## src/rtl/dmem_arbiter.sv

```systemverilog
// Shares one data-memory port between two req/ack masters and sequences the memread/memwrite + clk_stall handshake.
// Latency: ack 5 cycles after req is first sampled; clk_stall stuck high aborts with err after TIMEOUT cycles.
module dmem_arbiter #(
    parameter int ARB_MODE = 0,
    parameter int TIMEOUT  = 15,
    parameter int CNT_W    = 4
) (
    input  logic        clk,
    input  logic        rst_n,
    input  logic        m0_req,
    input  logic        m0_we,
    input  logic [31:0] m0_addr,
    input  logic [31:0] m0_wdata,
    input  logic [3:0]  m0_sign_mask,
    output logic [31:0] m0_rdata,
    output logic        m0_ack,
    output logic        m0_err,
    input  logic        m1_req,
    input  logic        m1_we,
    input  logic [31:0] m1_addr,
    input  logic [31:0] m1_wdata,
    input  logic [3:0]  m1_sign_mask,
    output logic [31:0] m1_rdata,
    output logic        m1_ack,
    output logic        m1_err,
    output logic [31:0] mem_addr,
    output logic [31:0] mem_write_data,
    output logic        mem_memread,
    output logic        mem_memwrite,
    output logic [3:0]  mem_sign_mask,
    input  logic [31:0] mem_read_data,
    input  logic        mem_clk_stall
);

    typedef enum logic [2:0] {IDLE, ISSUE, WAIT_HI, WAIT_LO, RESP} state_t;

    localparam logic [CNT_W-1:0] TO_VAL  = CNT_W'(TIMEOUT);
    localparam logic [CNT_W-1:0] CNT_ONE = {{(CNT_W-1){1'b0}}, 1'b1};

    state_t           state;
    logic             gnt;
    logic             last_grant;
    logic             we_q;
    logic [CNT_W-1:0] cnt;
    logic [CNT_W-1:0] cnt_inc;
    logic             win;
    logic             any_req;
    logic             done;
    logic [31:0]      resp_data;

    always_comb begin
        any_req = m0_req | m1_req;
        // On a tie the master that was not served last wins, unless master 0 has fixed priority
        if (m0_req && m1_req)
            win = (ARB_MODE == 1) ? 1'b0 : ~last_grant;
        else
            win = ~m0_req;
        cnt_inc   = cnt + CNT_ONE;
        done      = ~mem_clk_stall | (cnt_inc == TO_VAL);
        resp_data = (mem_clk_stall | we_q) ? 32'h0 : mem_read_data;
    end

    always_ff @(posedge clk or negedge rst_n) begin
        if (!rst_n) begin
            state          <= IDLE;
            gnt            <= 1'b0;
            last_grant     <= 1'b1;
            we_q           <= 1'b0;
            cnt            <= '0;
            mem_addr       <= 32'h0;
            mem_write_data <= 32'h0;
            mem_sign_mask  <= 4'h0;
            mem_memread    <= 1'b0;
            mem_memwrite   <= 1'b0;
            m0_rdata       <= 32'h0;
            m0_ack         <= 1'b0;
            m0_err         <= 1'b0;
            m1_rdata       <= 32'h0;
            m1_ack         <= 1'b0;
            m1_err         <= 1'b0;
        end else begin
            mem_memread  <= 1'b0;
            mem_memwrite <= 1'b0;
            m0_ack       <= 1'b0;
            m1_ack       <= 1'b0;
            case (state)
                IDLE: begin
                    // A memory still stalling from a pre-reset transaction must finish before any grant
                    if (any_req && !mem_clk_stall) begin
                        gnt            <= win;
                        last_grant     <= win;
                        we_q           <= win ? m1_we : m0_we;
                        mem_addr       <= win ? m1_addr : m0_addr;
                        mem_write_data <= win ? m1_wdata : m0_wdata;
                        mem_sign_mask  <= win ? m1_sign_mask : m0_sign_mask;
                        mem_memread    <= win ? ~m1_we : ~m0_we;
                        mem_memwrite   <= win ? m1_we : m0_we;
                        state          <= ISSUE;
                    end
                end
                ISSUE: state <= WAIT_HI;
                WAIT_HI: begin
                    cnt   <= '0;
                    state <= WAIT_LO;
                end
                WAIT_LO: begin
                    if (mem_clk_stall)
                        cnt <= cnt_inc;
                    if (done) begin
                        state <= RESP;
                        if (gnt) begin
                            m1_ack   <= 1'b1;
                            m1_err   <= mem_clk_stall;
                            m1_rdata <= resp_data;
                        end else begin
                            m0_ack   <= 1'b1;
                            m0_err   <= mem_clk_stall;
                            m0_rdata <= resp_data;
                        end
                    end
                end
                RESP: begin
                    mem_addr       <= 32'h0;
                    mem_write_data <= 32'h0;
                    mem_sign_mask  <= 4'h0;
                    state          <= IDLE;
                end
                default: state <= IDLE;
            endcase
        end
    end

endmodule

```

## config.mk

```make
export PLATFORM = asap7
export DESIGN_NAME = dmem_arbiter
export DESIGN_NICKNAME = d
export VERILOG_FILES = /design/src/rtl/dmem_arbiter.sv
export SDC_FILE = /design/constraint.sdc
export NUM_CORES = 1
export LEC_CHECK = 0
export BUFFER_PORTS_ARGS = -buffer_cell BUFx2_ASAP7_75t_R
export CAP_MARGIN = 25
export CORE_MARGIN = 1
export CORE_UTILIZATION = 47
export CORNER = TC
export DETAILED_ROUTE_END_ITERATION = 6
export PLACE_DENSITY_LB_ADDON = 0.3
export SETUP_SLACK_MARGIN = 40.0
export SKIP_CTS_REPAIR_TIMING = 1
export SYNTH_ARGS = -nofsm -noshare
export SYNTH_HDL_FRONTEND = slang
export SYNTH_SLANG_ARGS = --single-unit
```

## constraint.sdc

```tcl
# times in ps, capacitances in fF
create_clock -name clk -period 259 [get_ports clk]
set_input_delay 0 -clock clk [delete_from_list [all_inputs] [get_ports clk]]
set_output_delay 0 -clock clk [all_outputs]
set_load 0.5 [all_outputs]
```

==> impl_metrics.xml, run 1 <==
<?xml version="1.0" encoding="UTF-8"?>
<metrics>
  <group name="status">
    <metric name="status" unit="">finished with violations</metric>
    <metric name="failing_checks" unit="">negative hold slack</metric>
  </group>
  <group name="synthesis">
    <metric name="synthTopCellsByArea" unit="">DFFASRHQNx1_ASAP7_75t_R (50%), OR3x1_ASAP7_75t_R (7.7%), INVx1_ASAP7_75t_R (7.0%)</metric>
    <metric name="synth.ff_latch_count" unit="">148</metric>
    <metric name="yosysWarnings" unit="">1</metric>
    <metric name="synth_compound_area_frac" unit="">0.2795</metric>
    <metric name="synth_area_leader_cell" unit="">DFFASRHQNx1_ASAP7_75t_R</metric>
    <metric name="netlist_instances" unit="">808</metric>
    <metric name="adder_and_majority_gate_portion_of_the_synthesized_area" unit="">0</metric>
    <metric name="synth.yosys.seq_area_share" unit="">0.4960</metric>
    <metric name="synthDistinctLibCells" unit="">28</metric>
    <metric name="yosys.area_share.xor_xnor" unit="">0</metric>
    <metric name="synth_comb_area_leader" unit="">compound AO/OA/AOI/OAI gates</metric>
    <metric name="synth_simple_gate_area_share" unit="">0.1026</metric>
    <metric name="synth_area" unit="µm²">113.1</metric>
    <metric name="synthDominantCellAreaShare" unit="">0.4960</metric>
    <metric name="post_synth.cell_area_avg" unit="µm²">0.1400</metric>
  </group>
  <group name="worst_hold_path">
    <metric name="hp-class" unit="">input pin to register</metric>
  </group>
  <group name="cts">
    <metric name="cts_made_buffers" unit="">17</metric>
    <metric name="numClockSinks" unit="">148</metric>
    <metric name="cts_max_path_buffers" unit="">2</metric>
    <metric name="clock-root-buffer" unit="">BUFx4_ASAP7_75t_R</metric>
    <metric name="tritoncts" unit="">done</metric>
    <metric name="clock_latency" unit="ps">84</metric>
    <metric name="worst_setup_hold_path_clk_slew" unit="ps">16</metric>
    <metric name="htree_levels" unit="">4</metric>
  </group>
  <group name="sta">
    <metric name="setup_ws" unit="ps">7.525</metric>
    <metric name="final_max_slew_viol_count" unit="">0</metric>
    <metric name="achievable-frequency" unit="MHz">3977</metric>
    <metric name="setup-tns-final" unit="ps">0</metric>
    <metric name="final_period_minus_worst_setup_slack" unit="ps">251.5</metric>
    <metric name="clock-skew-final" unit="ps">4.617</metric>
    <metric name="timing_hold_violations_final" unit="">70</metric>
    <metric name="fin_crit_sh" unit="">0.9709</metric>
    <metric name="grt_setup_unrepaired" unit="">yes</metric>
    <metric name="tightestPinTransition" unit="ps">216.6</metric>
    <metric name="setup_viol_count_final" unit="">0</metric>
    <metric name="finalHoldWorstSlack" unit="ps">-33.73</metric>
    <metric name="slew_headroom" unit="">0.3231</metric>
  </group>
  <group name="global_route">
    <metric name="grt.overflow.total" unit="">0</metric>
    <metric name="first_global_vias" unit="">8438</metric>
    <metric name="largest_net_degree_at_the_start_of_global_routing" unit="">60</metric>
    <metric name="grt.total_usage" unit="">0.1069</metric>
    <metric name="grt_first_pass_wirelength" unit="µm">4229</metric>
  </group>
  <group name="drt">
    <metric name="drt_first_iter_violations" unit="">208</metric>
    <metric name="detailedRoute.firstPassIterationCount" unit="">4</metric>
    <metric name="remaining_drc_errors" unit="">0</metric>
    <metric name="postRouteAntennaNets" unit="">0</metric>
    <metric name="routedWlPerCell" unit="µm">1.973</metric>
    <metric name="drt-total-wl" unit="µm">3333</metric>
    <metric name="detailroute.via_count" unit="">10810</metric>
    <metric name="avgViaCountPerCell" unit="">6.398</metric>
  </group>
  <group name="floorplan">
    <metric name="die_x" unit="µm">17.51</metric>
    <metric name="floorplan.core_area" unit="µm²">237.7</metric>
    <metric name="die_height" unit="µm">17.51</metric>
    <metric name="start_util" unit="">0.4759</metric>
    <metric name="placement_rows" unit="">57</metric>
    <metric name="pin_count" unit="">313</metric>
    <metric name="dieArea" unit="µm²">306.7</metric>
  </group>
  <group name="placed_design">
    <metric name="finalWeightedCongestion" unit="">0.5768</metric>
    <metric name="numPlacedInstances" unit="">1352</metric>
    <metric name="port-buffer-count" unit="">312</metric>
    <metric name="place.detailed.hpwl" unit="µm">2076</metric>
    <metric name="dp_slack" unit="ps">16.92</metric>
  </group>
  <group name="layout">
    <metric name="final-instance-count-excl-fill" unit="">1689</metric>
    <metric name="final.fill_count" unit="">1065</metric>
    <metric name="nNetsFinal" unit="">1739</metric>
    <metric name="area_growth_syn_to_layout" unit="%">53.69</metric>
    <metric name="fraction_of_final_layout_cells_with_drive_strength_greater_than_1" unit="">0.5175</metric>
    <metric name="layout.cells.most_common" unit="">BUFx2_ASAP7_75t_R</metric>
    <metric name="diodes" unit="">0</metric>
    <metric name="layout.cells.most_common_list" unit="">BUFx2_ASAP7_75t_R (595), INVx1_ASAP7_75t_R (176), DFFASRHQNx1_ASAP7_75t_R (148), TIEHIx1_ASAP7_75t_R (148), OR3x1_ASAP7_75t_R (99)</metric>
  </group>
  <group name="worst_setup_path">
    <metric name="startpoint_type" unit="">register</metric>
    <metric name="rr_startpoint" unit="">cnt[1]</metric>
    <metric name="worst_setup_path_start" unit="">cnt[1]</metric>
    <metric name="critical_path_required" unit="ps">321</metric>
    <metric name="ff2ff_setup_slack" unit="ps">8</metric>
    <metric name="crit_end" unit="">m1_rdata[4]</metric>
    <metric name="critical_path.endpoint_type" unit="">register</metric>
    <metric name="critical_path_peak_fanout" unit="">44</metric>
    <metric name="path_class" unit="">register to register</metric>
    <metric name="timing.reg2reg.worst_path_depth" unit="">5</metric>
    <metric name="worst_ep_arrival_time" unit="ps">314</metric>
    <metric name="worstReg2RegEnd" unit="">m1_rdata[4]</metric>
  </group>
  <group name="power">
    <metric name="static_leakage" unit="nW">137.0</metric>
    <metric name="peakVddDrop" unit="mV">7.310</metric>
    <metric name="totalPowerFinal" unit="mW">3.308</metric>
    <metric name="power_density" unit="mW/mm²">19030</metric>
  </group>
  <group name="run">
    <metric name="max_cap_viol_count" unit="">0</metric>
  </group>
</metrics>
[worst min-delay path by stage]
stage / startpoint / end / slack (ps) / cells after the start
2_1_floorplan: rst_n / last_grant / -27 / 0
3_3_place_gp: rst_n / m0_ack / 29 / 1
3_5_place_dp: rst_n / m0_rdata[21] / 28 / 1
4_1_cts: rst_n / state[0] / -64 / 1
5_1_grt: m1_wdata[22] / mem_write_data[22] / -38 / 4
6_report: m1_sign_mask[1] / mem_sign_mask[1] / -34 / 4
[state kept, by name, indices dropped and copies added (netlist names), 3 cells and up]
signal,cells
m1_rdata,32
mem_addr,32
mem_sign_mask,4
cnt,4
mem_write_data,32
m0_rdata,32
state,3
[area by class of cell]
cell class / count / area [µm²] / share of cell area
inverter: 180 / 7.932 / 0.04563
clock buffer: 21 / 4.053 / 0.02332
tap: 114 / 3.324 / 0.01912
tie: 148 / 6.474 / 0.03724
multi-input combinational: 415 / 43.80 / 0.2520
timing repair buffer: 654 / 51.29 / 0.2951
clock inverter: 9 / 0.8602 / 0.004948
sequential: 148 / 56.10 / 0.3227
[through the flow]
stage,area [µm²],utilization
global placement,144.0,0.6058
finish,173.8,0.7314
CTS,148.9,0.6264
floorplan,119.9,-
global route,173.8,0.7314
detailed placement,144.0,0.6058
[report_power, final]
group,internal (mW),switching (mW),leakage (nW),total [mW]
sequential,1.03,0.185,23.1,1.21
combinational,0.807,0.669,107,1.48
clock,0.340,0.279,7.07,0.620
[layer usage]
metal | wire length [µm] | share of wire | global-route usage | vias to the layer above
M1 | - | - | - | 4026
M2 | 1050 | 0.32 | 0.2425 | 5599
M3 | 1603 | 0.48 | 0.1922 | 1000
M4 | 532 | 0.16 | 0.06313 | 182
M5 | 147 | 0.044 | 0.03625 | 0
M6 | 0 | 0 | 0 | 0
M7 | 0 | 0 | 0 | -
[synthesized netlist by cell type]
cell	number
OR3x1_ASAP7_75t_R	99
BUFx12f_ASAP7_75t_R	2
NOR2x2_ASAP7_75t_R	2
OAI21x1_ASAP7_75t_R	66
AND2x4_ASAP7_75t_R	1
BUFx6f_ASAP7_75t_R	8
AO22x2_ASAP7_75t_R	20
AND3x1_ASAP7_75t_R	2
OR4x2_ASAP7_75t_R	2
OA21x2_ASAP7_75t_R	72
AND2x2_ASAP7_75t_R	5
TIEHIx1_ASAP7_75t_R	1
OR5x1_ASAP7_75t_R	1
AOI211x1_ASAP7_75t_R	1
OA31x2_ASAP7_75t_R	1
DFFASRHQNx1_ASAP7_75t_R	148
BUFx2_ASAP7_75t_R	37
OA211x2_ASAP7_75t_R	1
NOR2x1_ASAP7_75t_R	6
NAND2x1_ASAP7_75t_R	3
OR4x1_ASAP7_75t_R	3
AOI21x1_ASAP7_75t_R	2
INVx1_ASAP7_75t_R	180
BUFx3_ASAP7_75t_R	17
AO22x1_ASAP7_75t_R	49
OR2x2_ASAP7_75t_R	4
AO21x1_ASAP7_75t_R	74
AND4x1_ASAP7_75t_R	1
[logic make-up after synthesis]
logic type             after synthesis
AOI/OAI and AO/OA                  286
DFF                                148
buffers and inverters              244
other                                1
and+or+nand+nor                    129
[critical path, stage by stage (launching register included)]
cell and delay [ps]:
DFFASRHQNx1_ASAP7_75t_R 62, OR2x2_ASAP7_75t_R 28, OA31x2_ASAP7_75t_R 38, BUFx12f_ASAP7_75t_R 30
OR3x1_ASAP7_75t_R 43, OAI21x1_ASAP7_75t_R 11
(Power assumes the default switching activity.)
==> inputs of run 2 (changes only) <==
--- a/config.mk
+++ b/config.mk
@@ -5,12 +5,14 @@
 export SDC_FILE = /design/constraint.sdc
 export NUM_CORES = 1
 export LEC_CHECK = 0
+export ABC_CLOCK_PERIOD_IN_PS = 259
 export BUFFER_PORTS_ARGS = -buffer_cell BUFx2_ASAP7_75t_R
 export CAP_MARGIN = 25
 export CORE_MARGIN = 1
 export CORE_UTILIZATION = 47
 export CORNER = TC
 export DETAILED_ROUTE_END_ITERATION = 6
+export HOLD_SLACK_MARGIN = 3.0
 export PLACE_DENSITY_LB_ADDON = 0.3
 export SETUP_SLACK_MARGIN = 40.0
 export SKIP_CTS_REPAIR_TIMING = 1
==> impl_metrics.xml, run 2 (synthesized netlist as in run 1, its figures left out) <==
<?xml version="1.0" encoding="UTF-8"?>
<metrics>
  <group name="sta">
    <metric name="setup-tns-final" unit="ps">0</metric>
    <metric name="fin_crit_sh" unit="">0.9632</metric>
    <metric name="finalHoldWorstSlack" unit="ps">-33.68</metric>
    <metric name="slew_headroom" unit="">0.3233</metric>
    <metric name="final_period_minus_worst_setup_slack" unit="ps">249.5</metric>
    <metric name="grt_setup_unrepaired" unit="">yes</metric>
    <metric name="tightestPinTransition" unit="ps">216.6</metric>
    <metric name="achievable-frequency" unit="MHz">4008</metric>
    <metric name="setup_viol_count_final" unit="">0</metric>
    <metric name="clock-skew-final" unit="ps">4.787</metric>
    <metric name="final_max_slew_viol_count" unit="">0</metric>
    <metric name="timing_hold_violations_final" unit="">70</metric>
  </group>
  <group name="layout">
    <metric name="layout.cells.most_common_list" unit="">BUFx2_ASAP7_75t_R (595), INVx1_ASAP7_75t_R (176), DFFASRHQNx1_ASAP7_75t_R (148), TIEHIx1_ASAP7_75t_R (148), OR3x1_ASAP7_75t_R (99)</metric>
    <metric name="layout.cells.most_common" unit="">BUFx2_ASAP7_75t_R</metric>
    <metric name="final-instance-count-excl-fill" unit="">1689</metric>
    <metric name="diodes" unit="">0</metric>
    <metric name="fraction_of_final_layout_cells_with_drive_strength_greater_than_1" unit="">0.5175</metric>
    <metric name="nNetsFinal" unit="">1739</metric>
    <metric name="area_growth_syn_to_layout" unit="%">53.69</metric>
  </group>
  <group name="cts">
    <metric name="cts_max_path_buffers" unit="">2</metric>
    <metric name="clock-root-buffer" unit="">BUFx4_ASAP7_75t_R</metric>
    <metric name="cts_made_buffers" unit="">17</metric>
    <metric name="numClockSinks" unit="">148</metric>
    <metric name="clock_latency" unit="ps">84</metric>
    <metric name="htree_levels" unit="">4</metric>
    <metric name="tritoncts" unit="">done</metric>
    <metric name="worst_setup_hold_path_clk_slew" unit="ps">16</metric>
  </group>
  <group name="drt">
    <metric name="drt-total-wl" unit="µm">3328</metric>
    <metric name="detailedRoute.firstPassIterationCount" unit="">4</metric>
    <metric name="postRouteAntennaNets" unit="">0</metric>
    <metric name="detail_route.wirelength.m2" unit="µm">1061</metric>
    <metric name="detailroute.via_count" unit="">10900</metric>
    <metric name="routedWlPerCell" unit="µm">1.970</metric>
    <metric name="remaining_drc_errors" unit="">0</metric>
    <metric name="m4_wirelength" unit="µm">515</metric>
    <metric name="wl_m3" unit="µm">1611</metric>
    <metric name="avgViaCountPerCell" unit="">6.454</metric>
    <metric name="drt_first_iter_violations" unit="">193</metric>
  </group>
  <group name="global_route">
    <metric name="globalRoutem3Util" unit="">0.1922</metric>
    <metric name="grt_first_pass_wirelength" unit="µm">4229</metric>
    <metric name="grt.total_usage" unit="">0.1069</metric>
    <metric name="globalRoute.busiestLayer" unit="">M2</metric>
    <metric name="first_global_vias" unit="">8438</metric>
    <metric name="largest_net_degree_at_the_start_of_global_routing" unit="">60</metric>
    <metric name="use_m4" unit="">0.06313</metric>
    <metric name="grtUsagem2" unit="">0.2425</metric>
    <metric name="grt.overflow.total" unit="">0</metric>
  </group>
  <group name="floorplan">
    <metric name="floorplan.core_area" unit="µm²">237.7</metric>
    <metric name="die_x" unit="µm">17.51</metric>
    <metric name="die_height" unit="µm">17.51</metric>
    <metric name="dieArea" unit="µm²">306.7</metric>
    <metric name="pin_count" unit="">313</metric>
    <metric name="placement_rows" unit="">57</metric>
    <metric name="start_util" unit="">0.4759</metric>
  </group>
  <group name="worst_hold_path">
    <metric name="hp-class" unit="">input pin to register</metric>
    <metric name="hold_path.startpoint" unit="">m1_addr[26]</metric>
  </group>
  <group name="power">
    <metric name="peakVddDrop" unit="mV">7.316</metric>
    <metric name="totalPowerFinal" unit="mW">3.309</metric>
    <metric name="power_density" unit="mW/mm²">19040</metric>
    <metric name="static_leakage" unit="nW">137.0</metric>
  </group>
  <group name="worst_setup_path">
    <metric name="worst_setup_path_start" unit="">cnt[1]</metric>
    <metric name="critical_path_peak_fanout" unit="">44</metric>
    <metric name="critical_path_required" unit="ps">322</metric>
    <metric name="ff2ff_setup_slack" unit="ps">10</metric>
    <metric name="critical_path.endpoint_type" unit="">register</metric>
    <metric name="worst_ep_arrival_time" unit="ps">312</metric>
    <metric name="path_class" unit="">register to register</metric>
    <metric name="startpoint_type" unit="">register</metric>
    <metric name="rr_startpoint" unit="">cnt[1]</metric>
  </group>
  <group name="run">
    <metric name="max_cap_viol_count" unit="">0</metric>
  </group>
  <group name="status">
    <metric name="status" unit="">finished with violations</metric>
    <metric name="failing_checks" unit="">negative hold slack</metric>
  </group>
  <group name="placed_design">
    <metric name="finalWeightedCongestion" unit="">0.5768</metric>
    <metric name="numPlacedInstances" unit="">1352</metric>
    <metric name="place.detailed.hpwl" unit="µm">2076</metric>
    <metric name="port-buffer-count" unit="">312</metric>
  </group>
</metrics>
run 2: cell counts in the layout (fill, tap and decap cells not counted):
Identical to the previous run, type by type.
run 2: cell type report:
| type | instances | area, µm² |
|---|---|---|
| sequential | 148 | 56.10 |
| clock buffer | 21 | 4.053 |
| timing repair buffer | 654 | 51.29 |
| tie | 148 | 6.474 |
| inverter | 180 | 7.932 |
| tap | 114 | 3.324 |
| clock inverter | 9 | 0.8602 |
| multi-input combinational | 415 | 43.80 |
| fill | 1068 | 63.85 |
run 2: worst max-delay path, stage by stage (launching register included):
cell                     delay, ps
DFFASRHQNx1_ASAP7_75t_R         62
OR2x2_ASAP7_75t_R               28
OA31x2_ASAP7_75t_R              38
BUFx12f_ASAP7_75t_R             30
OR3x1_ASAP7_75t_R               42
OAI21x1_ASAP7_75t_R             10
run 2: path summary, 6_finish.rpt:
path | endpoint | depth (start not counted)
max in group asynchronous | last_grant | 5
worst min register to register | m0_rdata[28] | 1
worst min-delay path | mem_addr[26] | 4
worst max-delay path | m1_rdata[6] | 5
min in group asynchronous | m0_rdata[24] | 6
worst max register to register | m1_rdata[6] | 5
run 2: power breakdown:
part	switching [mW]	internal (mW)	total (mW)
Sequential	0.185	1.03	1.21
Clock	0.279	0.340	0.620
Combinational	0.671	0.807	1.48
Total	1.14	2.17	3.31
run 2: per-stage QoR:
| stage | setup WS (ps) | instance area (µm²) | utilization |
|---|---|---|---|
| after floorplan | 7.700 | 119.9 | - |
| after global placement | 19.74 | 144.0 | 0.6058 |
| after detailed placement | 16.92 | 144.0 | 0.6058 |
| after CTS | 12.08 | 148.9 | 0.6264 |
| after global routing | 8.200 | 173.8 | 0.7314 |
| final | 9.529 | 173.8 | 0.7314 |
run 2: per-layer routing:
layer  vias to the layer above  part of all wire
M3                         976              0.48
M6                           0                 0
M5                           0             0.042
M1                        4026                 -
M2                        5726              0.32
M7                           -                 0
M4                         173              0.15
==> inputs of run 3 (changes only) <==
--- a/config.mk
+++ b/config.mk
@@ -9,11 +9,12 @@
 export BUFFER_PORTS_ARGS = -buffer_cell BUFx2_ASAP7_75t_R
 export CAP_MARGIN = 25
 export CORE_MARGIN = 1
-export CORE_UTILIZATION = 47
+export CORE_UTILIZATION = 41
 export CORNER = TC
 export DETAILED_ROUTE_END_ITERATION = 6
 export HOLD_SLACK_MARGIN = 3.0
 export PLACE_DENSITY_LB_ADDON = 0.3
+export RECOVER_POWER = 50
 export SETUP_SLACK_MARGIN = 40.0
 export SKIP_CTS_REPAIR_TIMING = 1
 export SYNTH_ARGS = -nofsm -noshare
==> impl_metrics.xml, run 3 (synthesized netlist as in run 1, its figures left out) <==
<?xml version="1.0" encoding="UTF-8"?>
<metrics>
  <group name="status">
    <metric name="status" unit="">finished with violations</metric>
    <metric name="failing_checks" unit="">negative hold slack</metric>
  </group>
  <group name="floorplan">
    <metric name="placement_rows" unit="">61</metric>
    <metric name="start_util" unit="">0.4143</metric>
    <metric name="floorplan.core_area" unit="µm²">273.0</metric>
    <metric name="dieArea" unit="µm²">346.3</metric>
    <metric name="pin_count" unit="">313</metric>
    <metric name="die_x" unit="µm">18.61</metric>
    <metric name="die_height" unit="µm">18.61</metric>
  </group>
  <group name="sta">
    <metric name="clock-skew-final" unit="ps">5.460</metric>
    <metric name="setup_viol_count_final" unit="">0</metric>
    <metric name="grt_setup_unrepaired" unit="">yes</metric>
    <metric name="final_period_minus_worst_setup_slack" unit="ps">247.9</metric>
    <metric name="achievable-frequency" unit="MHz">4033</metric>
    <metric name="tightestPinTransition" unit="ps">199.8</metric>
    <metric name="final_max_slew_viol_count" unit="">0</metric>
    <metric name="timing_hold_violations_final" unit="">69</metric>
    <metric name="fin_crit_sh" unit="">0.9573</metric>
    <metric name="finalHoldWorstSlack" unit="ps">-33.95</metric>
    <metric name="slew_headroom" unit="">0.3756</metric>
  </group>
  <group name="layout">
    <metric name="final-instance-count-excl-fill" unit="">1709</metric>
    <metric name="final_area" unit="µm²">176.8</metric>
    <metric name="layout.cells.most_common_list" unit="">BUFx2_ASAP7_75t_R (603), INVx1_ASAP7_75t_R (177), DFFASRHQNx1_ASAP7_75t_R (148), TIEHIx1_ASAP7_75t_R (148), OR3x1_ASAP7_75t_R (99)</metric>
    <metric name="multiInputGateArea" unit="µm²">44.03</metric>
    <metric name="fraction_of_final_layout_cells_with_drive_strength_greater_than_1" unit="">0.5350</metric>
    <metric name="final.fill_count" unit="">1322</metric>
    <metric name="finalCoreUtilization" unit="">0.6476</metric>
    <metric name="area_growth_syn_to_layout" unit="%">56.33</metric>
    <metric name="area.sequential" unit="µm²">56.10</metric>
    <metric name="layout.cells.most_common" unit="">BUFx2_ASAP7_75t_R</metric>
    <metric name="diodes" unit="">0</metric>
    <metric name="nNetsFinal" unit="">1749</metric>
  </group>
  <group name="global_route">
    <metric name="grt_first_pass_wirelength" unit="µm">4378</metric>
    <metric name="largest_net_degree_at_the_start_of_global_routing" unit="">61</metric>
    <metric name="grt.total_usage" unit="">0.09771</metric>
    <metric name="grtUsagem2" unit="">0.2198</metric>
    <metric name="use_m4" unit="">0.05629</metric>
    <metric name="globalRoutem3Util" unit="">0.1755</metric>
    <metric name="first_global_vias" unit="">8633</metric>
    <metric name="globalRoute.busiestLayer" unit="">M2</metric>
    <metric name="grt.overflow.total" unit="">0</metric>
  </group>
  <group name="worst_hold_path">
    <metric name="hold-path-endpoint" unit="">mem_write_data[17]</metric>
    <metric name="hold_path.startpoint" unit="">m1_wdata[17]</metric>
    <metric name="min_delay_path_depth" unit="">4</metric>
    <metric name="hp-class" unit="">input pin to register</metric>
  </group>
  <group name="worst_setup_path">
    <metric name="path_class" unit="">register to register</metric>
    <metric name="worst_ep_arrival_time" unit="ps">310</metric>
    <metric name="critical_path.endpoint_type" unit="">register</metric>
    <metric name="startpoint_type" unit="">register</metric>
    <metric name="critical_path_peak_fanout" unit="">27</metric>
    <metric name="ff2ff_setup_slack" unit="ps">11</metric>
    <metric name="rr_startpoint" unit="">state[2]</metric>
    <metric name="critical_path_required" unit="ps">321</metric>
    <metric name="worstReg2RegEnd" unit="">m0_rdata[2]</metric>
    <metric name="timing.reg2reg.worst_path_depth" unit="">5</metric>
  </group>
  <group name="cts">
    <metric name="worst_setup_hold_path_clk_slew" unit="ps">18</metric>
    <metric name="clock-root-buffer" unit="">BUFx4_ASAP7_75t_R</metric>
    <metric name="tritoncts" unit="">done</metric>
    <metric name="cts_made_buffers" unit="">17</metric>
    <metric name="htree_levels" unit="">4</metric>
    <metric name="cts_max_path_buffers" unit="">2</metric>
    <metric name="clock_latency" unit="ps">84</metric>
    <metric name="numClockSinks" unit="">148</metric>
  </group>
  <group name="drt">
    <metric name="routedWlPerCell" unit="µm">1.998</metric>
    <metric name="remaining_drc_errors" unit="">0</metric>
    <metric name="drt-total-wl" unit="µm">3414</metric>
    <metric name="drt_first_iter_violations" unit="">237</metric>
    <metric name="postRouteAntennaNets" unit="">0</metric>
    <metric name="avgViaCountPerCell" unit="">6.432</metric>
    <metric name="detailedRoute.firstPassIterationCount" unit="">4</metric>
    <metric name="detailroute.via_count" unit="">10990</metric>
  </group>
  <group name="power">
    <metric name="totalPowerFinal" unit="mW">3.395</metric>
    <metric name="static_leakage" unit="nW">142.1</metric>
    <metric name="peakVddDrop" unit="mV">11.47</metric>
    <metric name="power_density" unit="mW/mm²">19200</metric>
  </group>
  <group name="placed_design">
    <metric name="port-buffer-count" unit="">312</metric>
    <metric name="placed_cell_area" unit="µm²">144.1</metric>
    <metric name="numPlacedInstances" unit="">1360</metric>
    <metric name="finalWeightedCongestion" unit="">0.5710</metric>
    <metric name="place.detailed.hpwl" unit="µm">2131</metric>
  </group>
  <group name="run">
    <metric name="max_cap_viol_count" unit="">0</metric>
  </group>
</metrics>
==> run 3: changes by cell type in the layout (fill, tap and decap cells not counted), moves of 2 or more <==
cell                      change
AO22x2_ASAP7_75t_R           +27
BUFx3_ASAP7_75t_R             -7
BUFx12f_ASAP7_75t_R           +4
BUFx2_ASAP7_75t_R             +8
BUFx8_ASAP7_75t_R             +2
AND2x4_ASAP7_75t_R            -2
CKINVDCx6p67_ASAP7_75t_R      +2
BUFx6f_ASAP7_75t_R            +4
AO22x1_ASAP7_75t_R           -27
AND2x2_ASAP7_75t_R            +2
==> run 3: how the worst max path moves through the flow <==
stage                     from            to  slack [ps]
finish                state[2]   m0_rdata[2]          11
floorplan             state[0]  m0_rdata[20]           8
global placement    last_grant   mem_memread        -0.6
detailed placement  last_grant   mem_memread          -1
global route            cnt[0]      state[0]           6
CTS                 last_grant          we_q          -7
==> run 3: report_power, final <==
group	switching [mW]	internal, mW
sequential	0.190	1.02
combinational	0.680	0.844
clock	0.310	0.346
total	1.18	2.22
==> run 3: metrics by stage <==
stage,setup WS [ps],TNS (ps)
4_1_cts,-6.999,-15.47
5_1_grt,5.996,0
2_1_floorplan,7.700,0
6_report,11.07,0
3_5_place_dp,-1.267,-2.337
3_3_place_gp,-0.6165,-1.028
==> run 3: final cells by class <==
cell class | count | share of cell area
timing repair buffer | 663 | 0.2986
sequential | 148 | 0.3173
multi-input combinational | 416 | 0.2490
tie | 148 | 0.03661
clock buffer | 20 | 0.02235
tap | 122 | 0.02012
clock inverter | 12 | 0.01121
inverter | 180 | 0.04477
==> run 3: layer usage <==
metal,part of all wire,up-vias,wire [µm]
M1,-,4050,-
M2,0.33,5796,1130
M3,0.47,987,1612
M4,0.15,159,512
M5,0.047,0,159
M6,0,0,0
M7,0,-,0
==> run 3: critical path, stage by stage, from the launching register on <==
cell and delay [ps]:
DFFASRHQNx1_ASAP7_75t_R 77, INVx2_ASAP7_75t_R 16, OR4x2_ASAP7_75t_R 50, BUFx6f_ASAP7_75t_R 29
OR3x1_ASAP7_75t_R 39, OAI21x1_ASAP7_75t_R 9
